<file path="config.mk">
export PLATFORM = ihp-sg13g2
export DESIGN_NAME = ring_rr_arbiter
export DESIGN_NICKNAME = d
export VERILOG_FILES = /design/src/rtl/ring_rr_arbiter.sv
export SDC_FILE = /design/constraint.sdc
export NUM_CORES = 1
export LEC_CHECK = 0
export BUFFER_PORTS_ARGS = -buffer_cell sg13g2_buf_4
export CAP_MARGIN = 25
export CELL_PAD_IN_SITES_DETAIL_PLACEMENT = 1
export CELL_PAD_IN_SITES_GLOBAL_PLACEMENT = 2
export CORE_MARGIN = 22
export CORE_UTILIZATION = 38
export CTS_CLUSTER_DIAMETER = 60
export CTS_CLUSTER_SIZE = 7
export DETAILED_ROUTE_END_ITERATION = 7
export PLACE_DENSITY_LB_ADDON = 0.1
export SLEW_MARGIN = 20
export SYNTH_ARGS = -nofsm -noshare
export SYNTH_HDL_FRONTEND = slang
export SYNTH_SLANG_ARGS = --single-unit
</file>
<file path="constraint.sdc">
create_clock -name clk -period 2 [get_ports clk]
set_input_delay 0.2 -clock clk [delete_from_list [all_inputs] [get_ports clk]]
set_output_delay 0.2 -clock clk [all_outputs]
set_load 0.02 [all_outputs]
</file>
<file path="src/rtl/ring_rr_arbiter.sv">
// Round-robin arbiter: one-hot rotating pointer picks the next owner; the grant is held until done, request drop or hold limit.
// Grant appears 1 edge after request; one idle cycle separates consecutive grants.
module ring_rr_arbiter #(
    parameter int N        = 4,
    parameter int MAX_HOLD = 8
) (
    input  logic                 clk,
    input  logic                 rst,
    input  logic [N-1:0]         req,
    input  logic [N-1:0]         done,
    output logic [N-1:0]         gnt,
    output logic [$clog2(N)-1:0] grant_id,
    output logic                 busy,
    output logic                 timeout,
    output logic [N-1:0]         ptr
);
    localparam int IW = $clog2(N);
    localparam int HW = $clog2(MAX_HOLD);

    localparam logic [0:0] IDLE = 1'b0;
    localparam logic [0:0] HOLD = 1'b1;

    logic [0:0]    state;
    logic [HW-1:0] hcnt;
    logic          win_found;
    logic [IW-1:0] win_idx;
    logic          owner_release;
    logic          limit_hit;

    // Scan requests starting at the pointer position, wrapping around the ring.
    always_comb begin
        int pidx;
        int idx;
        pidx      = 0;
        idx       = 0;
        win_found = 1'b0;
        win_idx   = '0;
        for (int i = 0; i < N; i++) begin
            if (ptr[i]) pidx = i;
        end
        for (int k = 0; k < N; k++) begin
            idx = (pidx + k) % N;
            if (!win_found && req[idx]) begin
                win_found = 1'b1;
                win_idx   = IW'(idx);
            end
        end
    end

    assign owner_release = done[grant_id] || !req[grant_id];
    assign limit_hit     = (hcnt == HW'(MAX_HOLD - 1));

    always_ff @(posedge clk or posedge rst) begin
        if (rst) begin
            state    <= IDLE;
            ptr      <= N'(1);
            gnt      <= '0;
            grant_id <= '0;
            busy     <= 1'b0;
            timeout  <= 1'b0;
            hcnt     <= '0;
        end else begin
            timeout <= 1'b0;
            case (state)
                IDLE: begin
                    if (win_found) begin
                        gnt      <= N'(1) << win_idx;
                        grant_id <= win_idx;
                        busy     <= 1'b1;
                        hcnt     <= '0;
                        state    <= HOLD;
                    end
                end
                HOLD: begin
                    if (owner_release || limit_hit) begin
                        timeout  <= !owner_release;
                        ptr      <= {gnt[N-2:0], gnt[N-1]};
                        gnt      <= '0;
                        grant_id <= '0;
                        busy     <= 1'b0;
                        hcnt     <= '0;
                        state    <= IDLE;
                    end else begin
                        hcnt <= hcnt + HW'(1);
                    end
                end
                default: state <= IDLE;
            endcase
        end
    end
endmodule

</file>
<file path="ihp-sg13g2_excerpts/config.mk">
# Excerpt of ihp-sg13g2/config.mk
# A value set with ?= is a default, which the design's own settings replace.
export DONT_USE_CELLS += \
sg13g2_lgcp_1 \
sg13g2_sighold \
sg13g2_slgcp_1 \
sg13g2_dfrbp_2
export CORE_MARGIN ?= 17.5
export PLACE_DENSITY ?= 0.65
export MIN_ROUTING_LAYER    ?= Metal2
export MAX_ROUTING_LAYER    ?= Metal5
</file>
<file path="ihp-sg13g2_excerpts/tech.lef">
# Excerpt of ihp-sg13g2/lef/sg13g2_tech.lef
LAYER Metal1
  TYPE ROUTING ;
  DIRECTION HORIZONTAL ;
  PITCH 0.42 ;
  WIDTH 0.16 ;
END Metal1
LAYER Metal2
  TYPE ROUTING ;
  DIRECTION VERTICAL ;
  PITCH 0.48 ;
  WIDTH 0.20 ;
END Metal2
LAYER Metal3
  TYPE ROUTING ;
  DIRECTION HORIZONTAL ;
  PITCH 0.42 ;
  WIDTH 0.20 ;
END Metal3
LAYER Metal4
  TYPE ROUTING ;
  DIRECTION VERTICAL ;
  PITCH 0.48 ;
  WIDTH 0.20 ;
END Metal4
LAYER Metal5
  TYPE ROUTING ;
  DIRECTION HORIZONTAL ;
  PITCH 0.42 ;
  WIDTH 0.20 ;
END Metal5
# Excerpt of ihp-sg13g2/lef/sg13g2_stdcell.lef
SITE CoreSite
  CLASS CORE ;
  SIZE 0.48 BY 3.78 ;
END CoreSite
</file>
<file path="ihp-sg13g2_excerpts/setRC.tcl">
# Excerpt of ihp-sg13g2/setRC.tcl
# kohm/um and pF/um, for estimates until the routed wires are extracted.
set_layer_rc -layer Metal2 -resistance 2.53519E-03 -capacitance 1.69121E-04
set_layer_rc -layer Metal3 -resistance 1.54329E-03 -capacitance 1.82832E-04
set_layer_rc -layer Metal4 -resistance 6.31424E-04 -capacitance 1.66454E-04
set_layer_rc -layer Metal5 -resistance 6.84051E-04 -capacitance 8.57431E-05
set_wire_rc -signal -resistance 2.07259E-03 -capacitance 1.73072E-04
set_wire_rc -clock -resistance 2.48603E-03 -capacitance 1.44812E-04
</file>
<file path="ihp-sg13g2_excerpts/cells.lib">
/* Excerpt of the cell library that the flow read, with its values unchanged. It holds, for a
   selection of cell families, the type with the most total area after synthesis of run 1. It also
   covers part of the worst setup path after layout of run 1. Delay tables are given for some arcs
   of that path, cut to the rows and columns near its slews and loads. Of an arc's conditions, only
   those that set its delay on the path are kept. Everything else is left out. */
/* ihp-sg13g2/lib/sg13g2_stdcell_typ_1p20V_25C.lib */
library (sg13g2_stdcell_typ_1p20V_25C) {
  delay_model : table_lookup;
  capacitive_load_unit (1,pf);
  leakage_power_unit : "1pW";
  time_unit : "1ns";
  voltage_unit : "1V";
  input_threshold_pct_fall : 50;
  input_threshold_pct_rise : 50;
  nom_temperature : 25;
  nom_voltage : 1.2;
  output_threshold_pct_fall : 50;
  output_threshold_pct_rise : 50;
  slew_lower_threshold_pct_fall : 20;
  slew_lower_threshold_pct_rise : 20;
  slew_upper_threshold_pct_fall : 80;
  slew_upper_threshold_pct_rise : 80;
  operating_conditions (sg13g2_stdcell_typ_1p20V_25C) {
    process : 1;
    temperature : 25;
    voltage : 1.2;
  }
  lu_table_template (TIMING_DELAY_7x7ds1) {
    variable_1 : input_net_transition;
    variable_2 : total_output_net_capacitance;
  }
  cell (sg13g2_a21o_1) {
    area : 12.7008;
    cell_leakage_power : 158.296;
    pin (X) {
      direction : "output";
      function : "((A1*A2)+B1)";
      timing () {
        related_pin : "A2";
        timing_sense : positive_unate;
        timing_type : combinational;
        when : "!B1";
        cell_rise (TIMING_DELAY_7x7ds1) {
          index_1 ("0.0186, 0.0966, 0.174");
          index_2 ("0.001, 0.0234, 0.039, 0.0648");
          values ( \
            "0.0846909, 0.155278, 0.199183, 0.271057", \
            "0.117911, 0.188922, 0.232824, 0.304773", \
            "0.142171, 0.214277, 0.258252, 0.330322" \
          );
        }
      }
      timing () {
        related_pin : "B1";
        timing_sense : positive_unate;
        timing_type : combinational;
        when : "(A1 * !A2)";
        cell_rise (TIMING_DELAY_7x7ds1) {
          index_1 ("0.0186, 0.0966");
          index_2 ("0.001, 0.0234");
          values ( \
            "0.0528939, 0.119182", \
            "0.0869486, 0.154797" \
          );
        }
      }
    }
    pin (A1) {
      direction : "input";
      capacitance : 0.00271758;
      rise_capacitance : 0.00270998;
      fall_capacitance : 0.00272519;
    }
    pin (A2) {
      direction : "input";
      capacitance : 0.00280734;
      rise_capacitance : 0.00285139;
      fall_capacitance : 0.00276328;
    }
    pin (B1) {
      direction : "input";
      capacitance : 0.00263163;
      rise_capacitance : 0.00269596;
      fall_capacitance : 0.00256731;
    }
  }
  cell (sg13g2_and3_1) {
    area : 12.7008;
    pin (X) {
      direction : "output";
      function : "(A*B*C)";
      timing () {
        related_pin : "B";
        timing_sense : positive_unate;
        timing_type : combinational;
        cell_rise (TIMING_DELAY_7x7ds1) {
          index_1 ("0.0966, 0.174");
          index_2 ("0.001, 0.0234, 0.039");
          values ( \
            "0.129781, 0.205969, 0.250111", \
            "0.152556, 0.230409, 0.27465" \
          );
        }
      }
    }
    pin (A) {
      direction : "input";
      capacitance : 0.00253572;
      rise_capacitance : 0.0025286;
      fall_capacitance : 0.00254283;
    }
    pin (B) {
      direction : "input";
      capacitance : 0.00251441;
      rise_capacitance : 0.00255653;
      fall_capacitance : 0.00247229;
    }
    pin (C) {
      direction : "input";
      capacitance : 0.00252248;
      rise_capacitance : 0.00257661;
      fall_capacitance : 0.00246835;
    }
  }
  cell (sg13g2_buf_1) {
    area : 7.2576;
    pin (X) {
      direction : "output";
      function : "A";
      timing () {
        related_pin : "A";
        timing_sense : positive_unate;
        timing_type : combinational;
        cell_rise (TIMING_DELAY_7x7ds1) {
          index_1 ("0.0186, 0.0966, 0.174");
          index_2 ("0.001, 0.0234, 0.039");
          values ( \
            "0.0497009, 0.115315, 0.158891", \
            "0.0829743, 0.149228, 0.192875", \
            "0.103788, 0.170779, 0.214343" \
          );
        }
      }
    }
    pin (A) {
      direction : "input";
      capacitance : 0.00226339;
      rise_capacitance : 0.00229273;
      fall_capacitance : 0.00223405;
    }
  }
  cell (sg13g2_buf_4) {
    area : 14.5152;
    pin (X) {
      direction : "output";
      function : "A";
      timing () {
        related_pin : "A";
        timing_sense : positive_unate;
        timing_type : combinational;
        cell_rise (TIMING_DELAY_7x7ds1) {
          index_1 ("0.0186, 0.0966, 0.174");
          index_2 ("0.001, 0.0936, 0.156");
          values ( \
            "0.0708627, 0.146472, 0.190494", \
            "0.112562, 0.189354, 0.233147", \
            "0.142069, 0.221334, 0.264958" \
          );
        }
      }
    }
    pin (A) {
      direction : "input";
      capacitance : 0.00370215;
      rise_capacitance : 0.0038592;
      fall_capacitance : 0.00354511;
    }
  }
  cell (sg13g2_dfrbpq_1) {
    area : 48.9888;
    cell_leakage_power : 510.516;
    pin (Q) {
      direction : "output";
      function : "IQ";
    }
    pin (CLK) {
      direction : "input";
      capacitance : 0.00276968;
      rise_capacitance : 0.00296935;
      fall_capacitance : 0.00253673;
    }
    pin (D) {
      direction : "input";
      capacitance : 0.00141962;
      rise_capacitance : 0.00140953;
      fall_capacitance : 0.00142972;
    }
    pin (RESET_B) {
      direction : "input";
      capacitance : 0.00508666;
      rise_capacitance : 0.00509659;
      fall_capacitance : 0.00507838;
    }
    ff (IQ,IQN) {
      clear : "RESET_B'";
      clocked_on : "CLK";
      next_state : "D";
    }
  }
  cell (sg13g2_mux4_1) {
    area : 38.1024;
    pin (X) {
      direction : "output";
      function : "(A0*(!S0*!S1))+(A1*(S0*!S1))+(A2*(!S0*S1))+(A3*(S0*S1))";
      timing () {
        related_pin : "A1";
        timing_sense : positive_unate;
        timing_type : combinational;
        cell_rise (TIMING_DELAY_7x7ds1) {
          index_1 ("0.0186, 0.0966");
          index_2 ("0.001, 0.0234");
          values ( \
            "0.133116, 0.212433", \
            "0.16857, 0.248164" \
          );
        }
      }
    }
    pin (A0) {
      direction : "input";
      capacitance : 0.0027824;
      rise_capacitance : 0.00282588;
      fall_capacitance : 0.00273892;
    }
    pin (A1) {
      direction : "input";
      capacitance : 0.00275974;
      rise_capacitance : 0.00280055;
      fall_capacitance : 0.00271894;
    }
    pin (A2) {
      direction : "input";
      capacitance : 0.00278105;
      rise_capacitance : 0.0028228;
      fall_capacitance : 0.0027393;
    }
    pin (A3) {
      direction : "input";
      capacitance : 0.00284281;
      rise_capacitance : 0.00288339;
      fall_capacitance : 0.00280222;
    }
    pin (S0) {
      direction : "input";
      capacitance : 0.00824878;
      rise_capacitance : 0.00983066;
      fall_capacitance : 0.0066669;
    }
    pin (S1) {
      direction : "input";
      capacitance : 0.00501805;
      rise_capacitance : 0.0050733;
      fall_capacitance : 0.0049628;
    }
  }
  cell (sg13g2_nor2_1) {
    area : 7.2576;
    cell_leakage_power : 82.9235;
    pin (Y) {
      direction : "output";
      function : "!(A+B)";
    }
    pin (A) {
      direction : "input";
      capacitance : 0.00304068;
      rise_capacitance : 0.00301218;
      fall_capacitance : 0.00306918;
    }
    pin (B) {
      direction : "input";
      capacitance : 0.00291906;
      rise_capacitance : 0.00299277;
      fall_capacitance : 0.00284534;
    }
  }
  cell (sg13g2_nor2b_1) {
    area : 9.072;
    pin (Y) {
      direction : "output";
      function : "!(A+!B_N)";
      timing () {
        related_pin : "B_N";
        timing_sense : positive_unate;
        timing_type : combinational;
        cell_rise (TIMING_DELAY_7x7ds1) {
          index_1 ("0.0966, 0.174, 0.3294");
          index_2 ("0.001, 0.0234, 0.039");
          values ( \
            "0.105429, 0.236985, 0.327056", \
            "0.126989, 0.258726, 0.348764", \
            "0.15766, 0.290193, 0.380441" \
          );
        }
      }
    }
    pin (A) {
      direction : "input";
      capacitance : 0.00292348;
      rise_capacitance : 0.00299738;
      fall_capacitance : 0.00284958;
    }
    pin (B_N) {
      direction : "input";
      capacitance : 0.00226593;
      rise_capacitance : 0.00229613;
      fall_capacitance : 0.00223574;
    }
  }
  cell (sg13g2_o21ai_1) {
    area : 9.072;
    cell_leakage_power : 126.64;
    pin (Y) {
      direction : "output";
      function : "!((A1+A2)*B1)";
    }
    pin (A1) {
      direction : "input";
      capacitance : 0.00337155;
      rise_capacitance : 0.00346418;
      fall_capacitance : 0.00327892;
    }
    pin (A2) {
      direction : "input";
      capacitance : 0.0033406;
      rise_capacitance : 0.00352754;
      fall_capacitance : 0.00315366;
    }
    pin (B1) {
      direction : "input";
      capacitance : 0.00320963;
      rise_capacitance : 0.00329962;
      fall_capacitance : 0.00311964;
    }
  }
}
</file>
Cells and area after synthesis of run 1, for the excerpt's cell types
{"cell": "dfrbpq_1", "count": 16, "area_um2": 783.8}
{"cell": "a21o_1", "count": 8, "area_um2": 101.6}
{"cell": "o21ai_1", "count": 8, "area_um2": 72.6}
{"cell": "nor2_1", "count": 8, "area_um2": 58.1}
{"cell": "and3_1", "count": 4, "area_um2": 50.8}
{"cell": "nor2b_1", "count": 5, "area_um2": 45.4}
{"cell": "mux4_1", "count": 1, "area_um2": 38.1}
{"cell": "buf_4", "count": 1, "area_um2": 14.5}
{"cell": "other types (16)", "count": 48, "area_um2": 498.8}
{"cell": "all cells", "count": 99, "area_um2": 1663.7}

Slew, load and delay along the final worst setup path of run 1
Loads are pin plus wire capacitance. Wire resistance can move a delay away from a plain table lookup.
{"block": "layout_path_start", "path_kind": "in2reg", "input_arrival_ns": 0.2000}
{"cell": "buf_4", "pins": "A->X", "edges": "rise->rise", "wire_delay_in_ns": 0.0001, "input_transition_ns": 0.0001, "fanout": 3, "load_pF": 0.0110, "cell_delay_ns": 0.0691}
{"cell": "buf_1", "pins": "A->X", "edges": "rise->rise", "wire_delay_in_ns": 0.0000, "input_transition_ns": 0.0274, "fanout": 7, "load_pF": 0.0295, "cell_delay_ns": 0.1357}
{"cell": "nor2b_1", "pins": "B_N->Y", "edges": "rise->rise", "wire_delay_in_ns": 0.0006, "input_transition_ns": 0.1258, "fanout": 1, "load_pF": 0.0039, "cell_delay_ns": 0.1308}
{"cell": "mux4_1", "pins": "A1->X", "edges": "rise->rise", "wire_delay_in_ns": 0.0000, "input_transition_ns": 0.0509, "fanout": 5, "load_pF": 0.0208, "cell_delay_ns": 0.2177}
{"cell": "a21o_1", "pins": "A2->X", "edges": "rise->rise", "wire_delay_in_ns": 0.0004, "input_transition_ns": 0.1038, "fanout": 7, "load_pF": 0.0329, "cell_delay_ns": 0.2178}
{"cell": "buf_1", "pins": "A->X", "edges": "rise->rise", "wire_delay_in_ns": 0.0003, "input_transition_ns": 0.1415, "fanout": 8, "load_pF": 0.0367, "cell_delay_ns": 0.1987}
{"cell": "and3_1", "pins": "B->X", "edges": "rise->rise", "wire_delay_in_ns": 0.0003, "input_transition_ns": 0.1554, "fanout": 1, "load_pF": 0.0033, "cell_delay_ns": 0.1552}
{"cell": "a21o_1", "pins": "B1->X", "edges": "rise->rise", "wire_delay_in_ns": 0.0000, "input_transition_ns": 0.0354, "fanout": 1, "load_pF": 0.0044, "cell_delay_ns": 0.0704}
{"block": "layout_path_end", "arrival_ns": 1.3973, "required_time_ns": 2.0643, "setup_slack_ns": 0.6669}

==> run_results.csv, run 1 <==
group,metric,value,unit
clock_network,cts.htree.levels,2,
yosys,syn_inst,99,
clock_network,cts_tree,"built",
route,vias,781,
route,via_per_inst,6.10,
clock_network,cts_buffer_depth,2,
yosys,synth_warnings,1,
route,drc,0,
yosys,synth.top_cell.area_share,47.1,%
power,switching_share,30.7,%
yosys,yosys.area.top_type,"dfrbpq_1",
power,ir_worst_vdd,3590,uV
global_route,grt_overflow,0,
placement,port_buffers,21,
yosys,synth_top_cells_by_area,"dfrbpq_1 47%, a21o_1 6.1%, o21ai_1 4.4%",
worst_setup_path,crit_type,"input port to flop",
layout,drive_above_1_share,21.1,%
run_status,status,"finished, final reports clean",
route,metal4_length,4,microns
yosys,ys_seq_elements,16,
die,rows,17,
min_path,hp-class,"flop to flop",
route,wl_metal2,1.80,mm
layout,final_core_util,47.1,%
power,clkPwrFrac,9.0,%
worst_setup_path,r2r_setup_slack,730,ps
clock_network,insertion_delay,180,ps
clock_network,cts.sinks,16,
timing,fin_skew,2.00,ps
yosys,syn_avg_cell_area,16.8,sq um
global_route,grt_antenna_before_repair,0,
worst_setup_path,crit_path_start_kind,"input port",
placement,gp_congestion,0.517,
layout,area.sequential,784,sq um
die,coreArea,4230,sq um
yosys,syn_area,1660,sq um
route,first_iter_violations,36,
timing,finalCritPeriodShare,66.7,%
power,power_density,657,nW/um^2
clock_network,cts_inserted_buffers,5,
placement,dp_hpwl,2.62,mm
clock_network,clkSlewWorstSetupHoldPaths,50,ps
timing,final-hold-violation-count,0,
global_route,grt_util_all_layers,4.04,%
worst_setup_path,cp_data_required_time,2060,ps
yosys,yosysUniqueCellTypes,24,
timing,setup-tns-final,0,ps
die,die_h,110,microns
timing,setup_viol,0,
die,die_w,110,microns
power,power_frac_comb,40.0,%
run,maxCapViolations,0,
route,dr_wl_metal3,1.55,mm
yosys,syn_nets,109,
die,ioPinCount,22,
clock_network,cts_hold_buf,0,
clock_network,post_cts_resize_count,0,
clock_network,clockRootBuffer,"buf_2",
route,drt_pass1_iterations,4,
timing,clock.fmax,750,MHz
worst_setup_path,end_kind,"flop",
yosys,seq_area_frac_synth,47.1,%
timing,slew_headroom,89.7,%
route,routed_wl,3.35,mm
timing,rsz0062_at_grt,"no",
power,power.leakage,139,nW
layout,multi_input_area,767,sq um
layout,fillers,302,
worst_setup_path,cp.arrival,1400,ps
timing,drv_fanout,0,
die,initial_core_util,39.4,%
global_route,grt_pass1_wl,5.42,mm
layout,n_antenna_cell,0,
die,dieArea,12100,sq um
worst_setup_path,path_max_fanout,8,
global_route,grt_max_degree,9,
clock_network,postCtsSetupBuffers,0,
timing,layout_min_cycle_time,1330,ps
power,power_frac_seq,51.0,%
route,wl_per_cell,26.2,microns
power,intPower,0.905,mW
timing,worstMarginPinSlew,258,ps
layout,layout.nets,140,
die,tap_cells,0,
global_route,grt_pass1_vias,880,
route,antenna_left,0,
timing,drv_slew,0,
worst_setup_path,cp_cell_sequence,"buf_4 -> buf_1 -> nor2b_1 -> mux4_1 -> a21o_1 -> buf_1 -> and3_1 -> a21o_1",
worst_setup_path,cp_slowest_cell,"mux4_1",
power,p_switching,0.401,mW
worst_setup_path,worst_path_largest_cell_delay,220,ps
layout,area_growth,19.5,%
timing,hold_ws,296,ps
[per-stage QoR]
| step | total power [mW] | area, sq um | cells | setup WS [ps] |
|---|---|---|---|---|
| 2_1_floorplan | 1.05 | 1660 | 99 | 909 |
| 3_3_place_gp | 1.20 | 1940 | 123 | 510 |
| 3_5_place_dp | 1.20 | 1940 | 123 | 470 |
| 4_1_cts | 1.32 | 1990 | 128 | 651 |
| 5_1_grt | 1.39 | 1990 | 128 | 565 |
| 6_report | 1.31 | 1990 | 128 | 667 |
[cell usage in the layout, fill, tap and decap left out, drive strengths merged, types with 5 or more instances in the layout]
cell / instances
nor2: 8
buf: 32
a21o: 8
nand2b: 6
nand3: 6
nand2: 5
and2: 5
inv: 8
nor2b: 5
o21ai: 8
dfrbpq: 16
[layout make-up]
| class | count | share of cell area [%] |
|---|---|---|
| timing repair buffer | 27 | 17.5 |
| multi-input combinational | 72 | 38.6 |
| inverter | 8 | 2.19 |
| clock buffer | 5 | 2.28 |
| sequential | 16 | 39.4 |
[worst max-delay path: cells and delay by family]
kind,cells,cell delay (ps)
buf+inv,3,410
mux,1,220
compound gates,2,290
simple gates,2,290
[power groups by stage]
| stage | Sequential, mW | Clock, mW | Combinational, mW |
|---|---|---|---|
| floorplan | 0.701 | 0 | 0.349 |
| global placement | 0.674 | 0 | 0.522 |
| detailed placement | 0.675 | 0 | 0.527 |
| CTS | 0.668 | 0.121 | 0.531 |
| global route | 0.678 | 0.131 | 0.578 |
| finish | 0.666 | 0.118 | 0.522 |
[sequential cells by signal (all words and copies together) (netlist names)]
register,flops
busy,1
gnt,4
grant_id,2
hcnt,3
ptr,4
state,1
timeout,1
[metal layers]
layer / track usage, % / up-vias / part of all wire, %
Metal1: - / 419 / -
Metal2: 10.2 / 360 / 54
Metal3: 6.40 / 2 / 46
Metal4: 0 / 0 / 0.12
Metal5: 0 / - / 0
[Yosys cell counts (all sizes together)]
master	instances
nor2	8
inv	8
nand2	5
nand2b	6
a22oi	3
a221oi	2
mux2	4
mux4	1
o21ai	8
or2	2
dfrbpq	16
and3	4
a21oi	1
nor2b	5
nor4	2
nand4	1
and2	5
a21o	8
nand3	6
buf	3
or4	1
[kinds of logic after synthesis]
logic type	share of synthesized area, %
DFF	47.1
and+or+nand+nor	24.6
AOI/OAI and AO/OA	14.7
muxes	6.76
buffers and inverters	6.76
[final timing paths]
check	start	end	cells after the start
max	req[1]	gnt[3]	8
min	ptr[0]	ptr[0]	2
max reg2reg	ptr[3]	gnt[3]	6
min reg2reg	ptr[0]	ptr[0]	2
max in group asynchronous	rst	gnt[3]	3
min in group asynchronous	rst	hcnt[2]	2
(Power assumes the default switching activity.)
==> inputs of run 2 (changes only) <==
CORE_UTILIZATION = 35   (was 38)
clock period = 1.24 ns   (was 2 ns; I/O delays follow)
==> run_results.csv, run 2 (synthesis results as in run 1) <==
group,metric,value,unit
worst_setup_path,cp_num_buf_inv,1,
clock_network,clkSlewWorstSetupHoldPaths,50,ps
global_route,grt_antenna_before_repair,0,
power,clkPwrFrac,8.7,%
timing,worstMarginPinSlew,242,ps
clock_network,cts.htree.levels,2,
timing,final-hold-violation-count,0,
worst_setup_path,r2r_setup_slack,90,ps
route,wl_per_cell,26.3,microns
layout,final_core_util,44.0,%
worst_setup_path,cp_num_cells,6,
clock_network,cts_hold_buf,0,
die,rows,18,
layout,reg_top3,"gnt (4), ptr (4), hcnt (3)",
timing,slew_headroom,90.4,%
timing,setup-tns-final,0,ps
timing,clock.fmax,871,MHz
route,via_per_inst,6.11,
timing,finalCritPeriodShare,92.6,%
worst_setup_path,endpoint,"grant_id[0]",
worst_setup_path,path_max_fanout,5,
power,power_frac_comb,41.9,%
clock_network,cts_tree,"built",
placement,port_buffers,21,
power,power.leakage,163,nW
worst_setup_path,worst_path_largest_cell_delay,250,ps
worst_setup_path,cp_data_required_time,1310,ps
layout,stdcell_area,2050,sq um
global_route,grt_overflow,0,
power,intPower,1.53,mW
placement,dp_hpwl,2.85,mm
route,vias,819,
worst_setup_path,end_kind,"flop",
layout,final_common_cell,"buf_4",
timing,drv_slew,0,
min_path,hp-class,"input port to asynchronous set/reset pin",
die,die_h,113,microns
layout,layout.nets,146,
layout,n_antenna_cell,0,
run,maxCapViolations,0,
global_route,grt_max_degree,9,
timing,rsz0062_at_grt,"no",
route,wl_metal2,1.89,mm
route,metal4_length,36,microns
worst_setup_path,cp_slowest_cell,"dfrbpq_1",
placement,place_area,2000,sq um
placement,place_ws,102,ps
route,antenna_left,0,
route,highest_layer,"Metal5",
timing,drv_fanout,0,
die,ioPinCount,22,
power,power_frac_seq,49.4,%
power,p_switching,0.659,mW
timing,hold_ws,191,ps
route,drc,0,
power,power_density,1070,nW/um^2
die,initial_core_util,35.6,%
worst_setup_path,r2r-end,"grant_id[0]",
route,drt_pass1_iterations,4,
worst_setup_path,critPathTopFamily,"compound AO/OA/AOI/OAI gates",
worst_setup_path,cp_cell_sequence,"mux2_1 -> a221oi_1 -> or4_1 -> a22oi_1 -> buf_2 -> a21o_1",
die,die_w,113,microns
route,routed_wl,3.52,mm
power,switching_share,30.1,%
layout,layout_common_cells,"21 x buf_4, 15 x dfrbpq_1, 9 x buf_1",
route,first_iter_violations,37,
timing,setup_viol,0,
clock_network,cts_inserted_buffers,5,
worst_setup_path,crit_path_start_kind,"flop",
layout,drive_above_1_share,23.1,%
power,ir_worst_vdd,13000,uV
clock_network,clockRootBuffer,"buf_2",
worst_setup_path,cp.arrival,1220,ps
global_route,grt_pass1_vias,886,
clock_network,cts.sinks,16,
worst_setup_path,crit_type,"flop to flop",
global_route,grt_util_all_layers,4.06,%
timing,fin_skew,8.35,ps
timing,layout_min_cycle_time,1150,ps
layout,area_growth,23.4,%
worst_setup_path,startpoint,"ptr[1]",
run_status,status,"finished, final reports clean",
clock_network,cts_buffer_depth,2,
route,dr_wl_metal3,1.60,mm
worst_setup_path,r2r_cells,6,
worst_setup_path,worstReg2RegStart,"ptr[1]",
die,tap_cells,0,
clock_network,insertion_delay,180,ps
placement,gp_congestion,0.485,
timing,timing.final.ws_setup,91.5,ps
die,coreArea,4670,sq um
global_route,grt_pass1_wl,5.46,mm
die,dieArea,12800,sq um
run 2: worst reg2reg max path, stage by stage, from the launching register on:
cell,delay [ps]
dfrbpq_1,250
mux2_1,200
a221oi_1,150
or4_1,130
a22oi_1,70
buf_2,120
a21o_1,120
run 2: routing by layer:
layer / track usage (%) / vias to the layer above
Metal1: - / 429
Metal2: 10.2 / 379
Metal3: 6.49 / 9
Metal4: 0 / 2
Metal5: 0 / -
run 2: timing repair:
| action | CTS | global route |
|---|---|---|
| endpoints found under the setup margin | 0 | 3 |
| resized for setup | 0 | 2 |
| setup buffers | 0 | 1 |
run 2: stage by stage:
stage | power [mW] | instances
6_report | 2.19 | 134
3_5_place_dp | 2.01 | 128
3_3_place_gp | 2.00 | 128
4_1_cts | 2.20 | 133
5_1_grt | 2.32 | 134
2_1_floorplan | 1.69 | 99
run 2: power groups by stage:
| stage | clock (mW) | sequential (mW) | combinational (mW) |
|---|---|---|---|
| final | 0.190 | 1.08 | 0.917 |
| after global routing | 0.209 | 1.11 | 1.00 |
| after CTS | 0.193 | 1.08 | 0.923 |
| after detailed placement | 0 | 1.10 | 0.917 |
| after global placement | 0 | 1.09 | 0.906 |
| after floorplan | 0 | 1.13 | 0.563 |
run 2: how the worst min path moves through the flow:
stage          slack, ps     endpoint  startpoint
6_report             190  grant_id[0]         rst
5_1_grt              200  grant_id[1]         rst
4_1_cts              190  grant_id[0]         rst
3_5_place_dp         280       ptr[0]      ptr[0]
3_3_place_gp         280       ptr[0]      ptr[0]
2_1_floorplan        260       ptr[0]      ptr[0]
run 2: final cells by class:
| type | count | area (sq um) |
|---|---|---|
| repair buffers | 33 | 412 |
| inverters | 8 | 43.5 |
| multi-input cells | 72 | 767 |
| clock buffers | 5 | 45.4 |
| fillers | 332 | 2620 |
| flip-flops and latches | 16 | 786 |
==> inputs of run 3 (changes only) <==
CORE_UTILIZATION = 38   (was 35)
clock period = 1.5 ns   (was 1.24 ns; I/O delays follow)
==> run_results.csv, run 3 (synthesis results as in run 1) <==
group,metric,value,unit
timing,fin_skew,3.78,ps
layout,final_common_cell,"buf_4",
power,power_density,875,nW/um^2
global_route,grt_antenna_before_repair,0,
global_route,grt_util_all_layers,4.19,%
global_route,grt_pass1_wl,5.56,mm
timing,drv_fanout,0,
timing,slew_headroom,89.3,%
die,dieArea,12100,sq um
timing,finalCritPeriodShare,82.7,%
timing,setup-tns-final,0,ps
clock_network,clkSlewWorstSetupHoldPaths,50,ps
clock_network,insertion_delay,180,ps
clock_network,post_cts_resize_count,0,
timing,setup_viol,0,
global_route,grt_pass1_vias,868,
timing,worstMarginPinSlew,267,ps
global_route,grtUsagemetal2,10.8,%
die,ioPinCount,22,
clock_network,cts_inserted_buffers,5,
die,die_w,110,microns
route,first_iter_violations,28,
layout,stdcell_area,1990,sq um
route,antenna_left,0,
global_route,metal3_usage,6.49,%
clock_network,cts_hold_buf,0,
layout,reg_top3,"gnt (4), ptr (4), hcnt (3)",
global_route,busiest_layer,"Metal2",
die,rows,17,
route,vias,777,
worst_setup_path,r2r_cells,5,
power,power.leakage,138,nW
route,drc,0,
placement,dp_hpwl,2.65,mm
layout,layout_common_cells,"21 x buf_4, 16 x dfrbpq_1",
layout,drive_above_1_share,21.9,%
route,drt_pass1_iterations,4,
worst_setup_path,crit_type,"flop to flop",
worst_setup_path,path_max_fanout,8,
route,routed_wl,3.29,mm
clock_network,cts.htree.levels,2,
timing,hold_ws,278,ps
clock_network,cts_tree,"built",
clock_network,cts_buffer_depth,2,
route,wl_per_cell,25.7,microns
clock_network,cts.sinks,16,
run_status,status,"finished, final reports clean",
layout,n_antenna_cell,0,
timing,clock.fmax,806,MHz
placement,place_area,1950,sq um
clock_network,postCtsSetupBuffers,0,
die,die_h,110,microns
worst_setup_path,cp.arrival,1310,ps
power,ir_worst_vdd,5350,uV
power,finalPower,1.74,mW
run,maxCapViolations,0,
route,via_per_inst,6.07,
worst_setup_path,crit_path_start_kind,"flop",
die,tap_cells,0,
timing,final-hold-violation-count,0,
clock_network,clockRootBuffer,"buf_2",
layout,area_growth,19.6,%
die,initial_core_util,39.4,%
global_route,grt_overflow,0,
die,coreArea,4230,sq um
global_route,gr-usage-metal4,0,%
worst_setup_path,end_kind,"flop",
placement,port_buffers,21,
placement,gp_congestion,0.516,
layout,layout.nets,140,
timing,drv_slew,0,
worst_setup_path,cp_data_required_time,1560,ps
min_path,hp-class,"input port to asynchronous set/reset pin",
timing,layout_min_cycle_time,1240,ps
global_route,grt_max_degree,9,
timing,rsz0062_at_grt,"no",
run 3: final cells by class:
cell class / instances / area (sq um)
Inverter: 8 / 43.5
Fill cell: 295 / 2240
Clock buffer: 5 / 45.4
Multi-Input combinational cell: 72 / 767
Sequential cell: 16 / 784
Timing Repair Buffer: 27 / 350
run 3: critical path, cell delays in order (launching register included):
cell	delay [ps]
dfrbpq_1	280
mux2_1	140
a221oi_1	80
or4_1	220
a22oi_1	230
a21o_1	170
run 3: path summary, 6_finish.rpt:
path / startpoint / to / slack [ps]
min in group clk: ptr[0] / ptr[0] / 300
worst min register to register: ptr[0] / ptr[0] / 300
worst max register to register: ptr[1] / gnt[1] / 260
max in group asynchronous: rst / hcnt[0] / 960
worst max-delay path: ptr[1] / gnt[1] / 260
worst min-delay path: rst / gnt[0] / 280
run 3: per-stage QoR:
step	instances	setup WS, ps	utilization (%)
floorplan	99	409	-
global placement	123	255	46.0
detailed placement	123	244	46.0
CTS	128	240	47.1
global route	128	106	47.1
finish	128	259	47.1
run 3: power breakdown:
| part | switching (mW) | internal [mW] |
|---|---|---|
| clock network | 0.0879 | 0.0657 |
| logic | 0.333 | 0.354 |
| registers | 0.110 | 0.791 |
| total | 0.530 | 1.21 |
run 3: layer usage:
metal,part of all wire (%),wire length [microns],vias to the layer above
Metal3,46,1500,2
Metal5,0,0,-
Metal4,0.21,7,0
Metal1,-,-,418
Metal2,54,1790,357
